--- src/rtl/snake_pkg.sv ---
// Shared types and helpers for the snake game core.
package snake_pkg;

  // Movement direction; turning is modulo-4 arithmetic on this encoding.
  typedef enum logic [1:0] {
    UP    = 2'd0,
    RIGHT = 2'd1,
    DOWN  = 2'd2,
    LEFT  = 2'd3
  } dir_t;

  // Game state.
  typedef enum logic [1:0] {
    IDLE = 2'd0,
    RUN  = 2'd1,
    DEAD = 2'd2
  } state_t;

  // Pixel classes handed to the external colour mux.
  localparam logic [1:0] PIX_BG    = 2'd0;
  localparam logic [1:0] PIX_APPLE = 2'd1;
  localparam logic [1:0] PIX_BODY  = 2'd2;
  localparam logic [1:0] PIX_HEAD  = 2'd3;

  // Clockwise turn adds one, counter-clockwise subtracts one.
  function automatic dir_t turn_dir(input dir_t d, input logic cw);
    return cw ? dir_t'(d + 2'd1) : dir_t'(d - 2'd1);
  endfunction

endpackage

--- src/rtl/snake_next_head.sv ---
// Next head cell for a move in one direction, with wall or wrap handling.
module snake_next_head
  import snake_pkg::*;
#(
  parameter int GRID_W = 30,
  parameter int GRID_H = 30,
  parameter int WRAP   = 0,
  parameter int XW     = $clog2(GRID_W),
  parameter int YW     = $clog2(GRID_H)
) (
  input  logic [XW-1:0] i_head_x,
  input  logic [YW-1:0] i_head_y,
  input  dir_t          i_dir,
  output logic [XW-1:0] o_nh_x,
  output logic [YW-1:0] o_nh_y,
  output logic          o_wall_hit
);

  // Move one cell; edges either wrap explicitly or flag a wall hit.
  always_comb begin
    // NOTE: every output gets a default first so no path leaves it unassigned (no latch).
    o_nh_x     = i_head_x;
    o_nh_y     = i_head_y;
    o_wall_hit = 1'b0;
    unique case (i_dir)
      UP: begin
        if (i_head_y == '0) begin
          if (WRAP != 0) o_nh_y = YW'(GRID_H - 1);
          else           o_wall_hit = 1'b1;
        end else begin
          o_nh_y = i_head_y - 1'b1;
        end
      end
      RIGHT: begin
        if (i_head_x == XW'(GRID_W - 1)) begin
          if (WRAP != 0) o_nh_x = '0;
          else           o_wall_hit = 1'b1;
        end else begin
          o_nh_x = i_head_x + 1'b1;
        end
      end
      DOWN: begin
        if (i_head_y == YW'(GRID_H - 1)) begin
          if (WRAP != 0) o_nh_y = '0;
          else           o_wall_hit = 1'b1;
        end else begin
          o_nh_y = i_head_y + 1'b1;
        end
      end
      LEFT: begin
        if (i_head_x == '0) begin
          if (WRAP != 0) o_nh_x = XW'(GRID_W - 1);
          else           o_wall_hit = 1'b1;
        end else begin
          o_nh_x = i_head_x - 1'b1;
        end
      end
    endcase
  end

endmodule

--- src/rtl/snake_engine.sv ---
// Snake game core: body store, turn/step state machine and pixel classifier.
module snake_engine
  import snake_pkg::*;
#(
  parameter  int GRID_W    = 30,
  parameter  int GRID_H    = 30,
  parameter  int MAX_LEN   = 64,
  parameter  int INIT_LEN  = 3,
  parameter  int CELL_LOG2 = 1,
  parameter  int ORG_X     = 18,
  parameter  int ORG_Y     = 2,
  parameter  int WRAP      = 0,
  localparam int XW        = $clog2(GRID_W),
  localparam int YW        = $clog2(GRID_H),
  localparam int LW        = $clog2(MAX_LEN + 1)
) (
  input  logic          SLOW_CLOCK,
  input  logic          RESET_N,
  input  logic          tick,
  input  logic          start,
  input  logic          left_pulse,
  input  logic          right_pulse,
  input  logic [XW-1:0] apple_x,
  input  logic [YW-1:0] apple_y,
  input  logic          apple_valid,
  input  logic [6:0]    pixel_x,
  input  logic [5:0]    pixel_y,
  output logic [1:0]    pix_class,
  output logic          eat,
  output logic          dead,
  output logic [LW-1:0] length
);

  state_t        r_state, w_state_nxt;
  dir_t          r_dir, r_next_dir, w_eff_dir;
  logic          r_turn_pending;
  logic [XW-1:0] r_seg_x [MAX_LEN];
  logic [YW-1:0] r_seg_y [MAX_LEN];
  logic [LW-1:0] r_len, w_chk_len;
  logic          r_eat;

  logic [XW-1:0] w_nh_x;
  logic [YW-1:0] w_nh_y;
  logic          w_wall_hit, w_self_hit, w_collide, w_grow, w_step, w_turn_req, w_move;

  int            w_dx, w_dy;
  logic          w_in_grid, w_body_hit;
  logic [XW-1:0] w_cell_x;
  logic [YW-1:0] w_cell_y;

  assign w_eff_dir  = r_turn_pending ? r_next_dir : r_dir;
  assign w_step     = (r_state == RUN) && tick;
  assign w_turn_req = left_pulse ^ right_pulse;
  assign w_grow     = apple_valid && (w_nh_x == apple_x) && (w_nh_y == apple_y);
  assign w_collide  = w_wall_hit | w_self_hit;
  assign w_move     = w_step && !w_collide && !start;

  snake_next_head #(
    .GRID_W (GRID_W),
    .GRID_H (GRID_H),
    .WRAP   (WRAP),
    .XW     (XW),
    .YW     (YW)
  ) u_next_head (
    .i_head_x   (r_seg_x[0]),
    .i_head_y   (r_seg_y[0]),
    .i_dir      (w_eff_dir),
    .o_nh_x     (w_nh_x),
    .o_nh_y     (w_nh_y),
    .o_wall_hit (w_wall_hit)
  );

  // Self collision: the tail cell only counts when the snake is growing.
  always_comb begin
    w_chk_len  = w_grow ? r_len : r_len - 1'b1;
    w_self_hit = 1'b0;
    for (int i = 0; i < MAX_LEN; i++) begin
      if ((LW'(i) < w_chk_len) && (r_seg_x[i] == w_nh_x) && (r_seg_y[i] == w_nh_y))
        w_self_hit = 1'b1;
    end
  end

  // State register.
  always_ff @(posedge SLOW_CLOCK or negedge RESET_N) begin
    // NOTE: sequential state uses non-blocking assignments so all flops update together.
    if (!RESET_N) r_state <= IDLE;
    else          r_state <= w_state_nxt;
  end

  // Next-state logic: start always (re)enters RUN; a colliding step kills.
  always_comb begin
    w_state_nxt = r_state;
    if (start)                                      w_state_nxt = RUN;
    else if ((r_state == RUN) && w_step && w_collide) w_state_nxt = DEAD;
  end

  // State-derived outputs.
  always_comb begin
    dead = (r_state == DEAD);
  end

  assign eat    = r_eat;
  assign length = r_len;

  // Body store: reload the starting column on reset/start, shift on a move.
  always_ff @(posedge SLOW_CLOCK or negedge RESET_N) begin
    // NOTE: the segment array is reset because the classifier shows the start layout during reset.
    if (!RESET_N) begin
      for (int i = 0; i < MAX_LEN; i++) begin
        r_seg_x[i] <= XW'(GRID_W / 2);
        r_seg_y[i] <= YW'(GRID_H / 2 + i);
      end
    end else if (start) begin
      for (int i = 0; i < MAX_LEN; i++) begin
        r_seg_x[i] <= XW'(GRID_W / 2);
        r_seg_y[i] <= YW'(GRID_H / 2 + i);
      end
    end else if (w_move) begin
      for (int i = 1; i < MAX_LEN; i++) begin
        r_seg_x[i] <= r_seg_x[i-1];
        r_seg_y[i] <= r_seg_y[i-1];
      end
      r_seg_x[0] <= w_nh_x;
      r_seg_y[0] <= w_nh_y;
    end
  end

  // Direction, pending turn, length and eat pulse.
  always_ff @(posedge SLOW_CLOCK or negedge RESET_N) begin
    if (!RESET_N) begin
      r_dir          <= UP;
      r_next_dir     <= UP;
      r_turn_pending <= 1'b0;
      r_len          <= LW'(INIT_LEN);
      r_eat          <= 1'b0;
    end else begin
      r_eat <= 1'b0;
      if (start) begin
        r_dir          <= UP;
        r_next_dir     <= UP;
        r_turn_pending <= 1'b0;
        r_len          <= LW'(INIT_LEN);
      end else if (w_move) begin
        r_dir <= w_eff_dir;
        // A pulse coinciding with the tick is queued against the new direction.
        r_turn_pending <= w_turn_req;
        r_next_dir     <= turn_dir(w_eff_dir, right_pulse);
        if (w_grow) begin
          r_eat <= 1'b1;
          if (r_len != LW'(MAX_LEN)) r_len <= r_len + 1'b1;
        end
      end else if ((r_state == RUN) && !r_turn_pending && w_turn_req) begin
        r_turn_pending <= 1'b1;
        r_next_dir     <= turn_dir(r_dir, right_pulse);
      end
    end
  end

  // Pixel to cell mapping; anything left/above the origin or past the grid is off-grid.
  always_comb begin
    w_dx      = int'(pixel_x) - ORG_X;
    w_dy      = int'(pixel_y) - ORG_Y;
    w_in_grid = (w_dx >= 0) && (w_dy >= 0) &&
                ((w_dx >>> CELL_LOG2) < GRID_W) && ((w_dy >>> CELL_LOG2) < GRID_H);
    w_cell_x  = XW'(w_dx >>> CELL_LOG2);
    w_cell_y  = YW'(w_dy >>> CELL_LOG2);
  end

  // Body membership over live segments 1..length-1.
  always_comb begin
    w_body_hit = 1'b0;
    for (int i = 1; i < MAX_LEN; i++) begin
      if ((LW'(i) < r_len) && (r_seg_x[i] == w_cell_x) && (r_seg_y[i] == w_cell_y))
        w_body_hit = 1'b1;
    end
  end

  // Classify with priority head > body > apple > background.
  always_comb begin
    pix_class = PIX_BG;
    if (w_in_grid) begin
      if ((r_seg_x[0] == w_cell_x) && (r_seg_y[0] == w_cell_y))
        pix_class = PIX_HEAD;
      else if (w_body_hit)
        pix_class = PIX_BODY;
      else if (apple_valid && (apple_x == w_cell_x) && (apple_y == w_cell_y))
        pix_class = PIX_APPLE;
    end
  end

endmodule

--- config.mk ---
export PLATFORM = ihp-sg13g2
export DESIGN_NAME = snake_engine
export DESIGN_NICKNAME = d
export VERILOG_FILES = /design/src/rtl/snake_pkg.sv /design/src/rtl/snake_next_head.sv /design/src/rtl/snake_engine.sv
export SDC_FILE = /design/constraint.sdc
export NUM_CORES = 2
export LEC_CHECK = 0
export BUFFER_PORTS_ARGS = -buffer_cell sg13g2_buf_2
export CORE_MARGIN = 22
export CORE_UTILIZATION = 50
export CTS_CLUSTER_SIZE = 4
export DETAILED_ROUTE_END_ITERATION = 7
export GPL_TIMING_DRIVEN = 0
export PLACE_DENSITY_LB_ADDON = 0.3
export SLEW_MARGIN = 15
export SYNTH_ARGS = -nofsm -noshare
export SYNTH_HDL_FRONTEND = slang
export SYNTH_SLANG_ARGS = --single-unit
--- constraint.sdc ---
create_clock -name SLOW_CLOCK -period 3.2 [get_ports SLOW_CLOCK]
set_input_delay 0.48 -clock SLOW_CLOCK [delete_from_list [all_inputs] [get_ports SLOW_CLOCK]]
set_output_delay 0.48 -clock SLOW_CLOCK [all_outputs]
set_load 0.01 [all_outputs]
==> impl_results.md <==
- Num tapcells: 0
- Detailed Route WL: approximately 350000 um
- Max_slew headroom: 0.650
- H-tree levels: 5
- Synth cell types: 36
- Largest net degree at the start of global routing: 17
- Synth Instances: 5644
- Die X: 468 um
- Synth-to-layout area growth: 28.1%
- Finished Layout Cells: 6584
- Pwr dens: 277 nW/um2
- Global-route wire length before repair: 457000 um
- DRT iter0 DRCs: 6851
- Crit path to: r_seg_y[146]
- FMAX: roughly 0.23 GHz
- Input/output buffers: 31
- Clock Tree Buf Depth: 4
- Setup CP Type: register to register
- Crit. End Element: register
- Worst stage delay on the critical path: 0.26 ns
- Max-cap violations: 0
- Maximum VDD drop: a little under 9 mV
- Worst Path Required: ~3.5 ns
- R2R Setup Slk: -1.16 ns
- Sequential share of the synthesized area: 0.357
- Pre-CTS setup slack: -4.12 ns
- Yosys reg bits: 655
- Starting Density: 0.506
- Max-fanout violation count: 1
- Post-layout util: 0.648
- CTS buffer count: around 210
- # nets final: 6609
- Global Route Usage Sum: 0.200
- Routability cong.: 0.700
- Max FO, Critical Path: 8
- Dpl cells: 6135
- Final instance area: 115000 um2
- Setup slack after layout: -1.16 ns
- Hold Vio Cnt, Final: 0
- Vias per cell: 7.63
- Worst Reg-to-Reg Cells: 35
- Worst r2r src: r_turn_pending
- Row count: 111
- Hold Crit Class: input pin to register
- Setup_tns: -668.03 ns
- Clock root cell: buf_16
- Grt ovf: 0
- Setup Viol. Count Final: 657
- Worst-Margin Slew: 0.878 ns
- Min Clock Period, post-route: roughly 4.4 ns
- Startpoint type of the worst setup path: register
- TritonCTS clock tree: done
- Placed instance area: 93400 um2
- Clk slew on worst S/H paths: roughly 0.02 ns
- Remaining DRCs: 0
- Post-Syn Area: 89800 um2
- DPL Wire Length: 266000 um
- Pre-Repair DR Iteration Count: 6
- Most common cell after layout, fill and taps aside: buf_1
- Core Area: 178000 um2
- Status: finished, violations left
- Reg-to-Reg End: r_seg_y[146]
- Vias in the first global route: about 45000
- Die area: 219000 um2
- Syn Nets: 5674
- Wirelength per Cell: 53.8 um
- Leak pwr: 5100 nW
- Antenna violations before repair: 0
- Synthesis Warnings: 1
- Die height: 468 um
- Antenna viol nets, final: 0
- Origin of the worst setup path: r_turn_pending
- Skew-Pair Late Insertion Delay: 0.43 ns
- Final cycle utilization of the critical path: 1.36
- RSZ-0062 raised after global routing: true
- CP max stage cell: or4_1
- Total number of vias: 50300
- Mean Syn Cell Area: roughly 16 um2
- Total clock sinks: 655
- Failing checks: max-fanout violations, negative setup slack
- Final Max Tran Viols: 0
- CP arrival: 4.64 ns
- I/O Pins: 41
- Hold_buf cts: 0
- Final Skew: roughly 0.019 ns
- Most frequent cells in the layout: 1083 x buf_1, 649 x dfrbpq_1, 603 x xnor2_1
- Layout cell share with drive strength beyond 1: 0.156
[repair_timing]
item                       CTS  global route
pin swaps                   84            70
setup buffers               93           156
setup endpoints to repair  657           657
resized for setup          850           475
[final cells by class]
cell class	instances	area (um2)
Clock buffer	217	9840
Multi-Input combinational cell	3887	48100
Timing Repair Buffer	740	12400
Inverter	46	269
Antenna cell	2	10.9
Clock inverter	1	5.44
Fill cell	7928	62600
Sequential cell	655	32100
Buffer	1036	12300
[per-stage QoR]
stage | total power, W | hold slack [ns]
after floorplan | 0.0146 | 0.257
after global placement | 0.0165 | 0.291
after detailed placement | 0.0167 | 0.293
after CTS | 0.0308 | 0.185
after global routing | 0.0321 | 0.185
final | 0.0318 | 0.285
[logic make-up (layout without fill, tap and decap cells)]
group                  after synthesis  in the layout  synth area share
other                                0              2                 0
multiplexers                       526            526             0.106
buffers and inverters             1102           2040             0.114
AO/OA/AOI/OAI                      447            447            0.0500
flip-flops                         655            655             0.357
AND/OR/NAND/NOR                   1720           1720             0.180
XOR/XNOR                          1194           1194             0.193
[synthesized netlist by cell type]
| cell type | n | area [um2] |
|---|---|---|
| nand3b_1 | 23 | 292 |
| xnor2_1 | 603 | 8750 |
| nor2_1 | 144 | 1050 |
| nor3_2 | 1 | 16.3 |
| nor3_1 | 164 | 1490 |
| nand4_1 | 120 | 1310 |
| nor2b_1 | 38 | 345 |
| a22oi_1 | 61 | 662 |
| or2_1 | 20 | 181 |
| nand3_1 | 387 | 3510 |
| inv_1 | 46 | 250 |
| mux2_1 | 526 | 9540 |
| or3_1 | 17 | 216 |
| nand2_1 | 77 | 559 |
| dfrbpq_1 | 655 | 32100 |
| buf_1 | 847 | 6150 |
| a221oi_1 | 34 | 494 |
| nand2b_1 | 22 | 200 |
| nor4_1 | 122 | 1330 |
| and4_1 | 28 | 406 |
| buf_8 | 68 | 1600 |
| o21ai_1 | 222 | 2010 |
| buf_16 | 18 | 816 |
| nor4_2 | 4 | 87.1 |
| nand2_2 | 2 | 21.8 |
| xor2_1 | 591 | 8580 |
| nor2_2 | 1 | 10.9 |
| a21oi_1 | 92 | 835 |
| buf_2 | 75 | 680 |
| or4_1 | 13 | 189 |
| buf_4 | 48 | 697 |
| a21o_1 | 38 | 483 |
| and3_1 | 20 | 254 |
| and3_2 | 4 | 50.8 |
| nor2b_2 | 1 | 12.7 |
| and2_1 | 512 | 4640 |
[report_power, final]
part	internal (W)	switching (W)	total, W
sequential	0.0114	0.0000466	0.0115
clock	0.00983	0.00372	0.0136
combinational	0.00292	0.00388	0.00681
total	0.0242	0.00765	0.0318
[per-layer routing]
layer,vias up,GRT usage,routed length [um]
Metal2,22900,0.395,126000
Metal3,5268,0.308,143000
Metal4,1149,0.0903,69100
Metal1,20900,-,-
Metal5,-,0.0222,16800
[how the worst min path moves through the flow]
stage,startpoint,endpoint,slack (ns),cells past startpoint
4_1_cts,tick,r_state[1],0.19,3
3_5_place_dp,r_seg_y[146],r_seg_y[141],0.29,1
2_1_floorplan,r_seg_y[146],r_seg_y[141],0.26,1
6_report,tick,r_state[1],0.29,3
3_3_place_gp,r_seg_y[146],r_seg_y[141],0.29,1
5_1_grt,tick,r_state[1],0.19,3
[registers in the layout, indices dropped and copies added (netlist names)]
register        cells
r_seg_y           320
length              7
r_turn_pending      1
r_state             2
r_seg_x           320
r_dir               2
eat                 1
r_next_dir          2
[worst max-delay path, delay by kind of cell (launching register included)]
family	cells	cell delay, ns
simple gates	11	1.27
buf+inv	20	2.11
flops	1	0.19
compound gates	2	0.33
mux	2	0.32
Note: power is estimated with default switching activity, not from simulation.
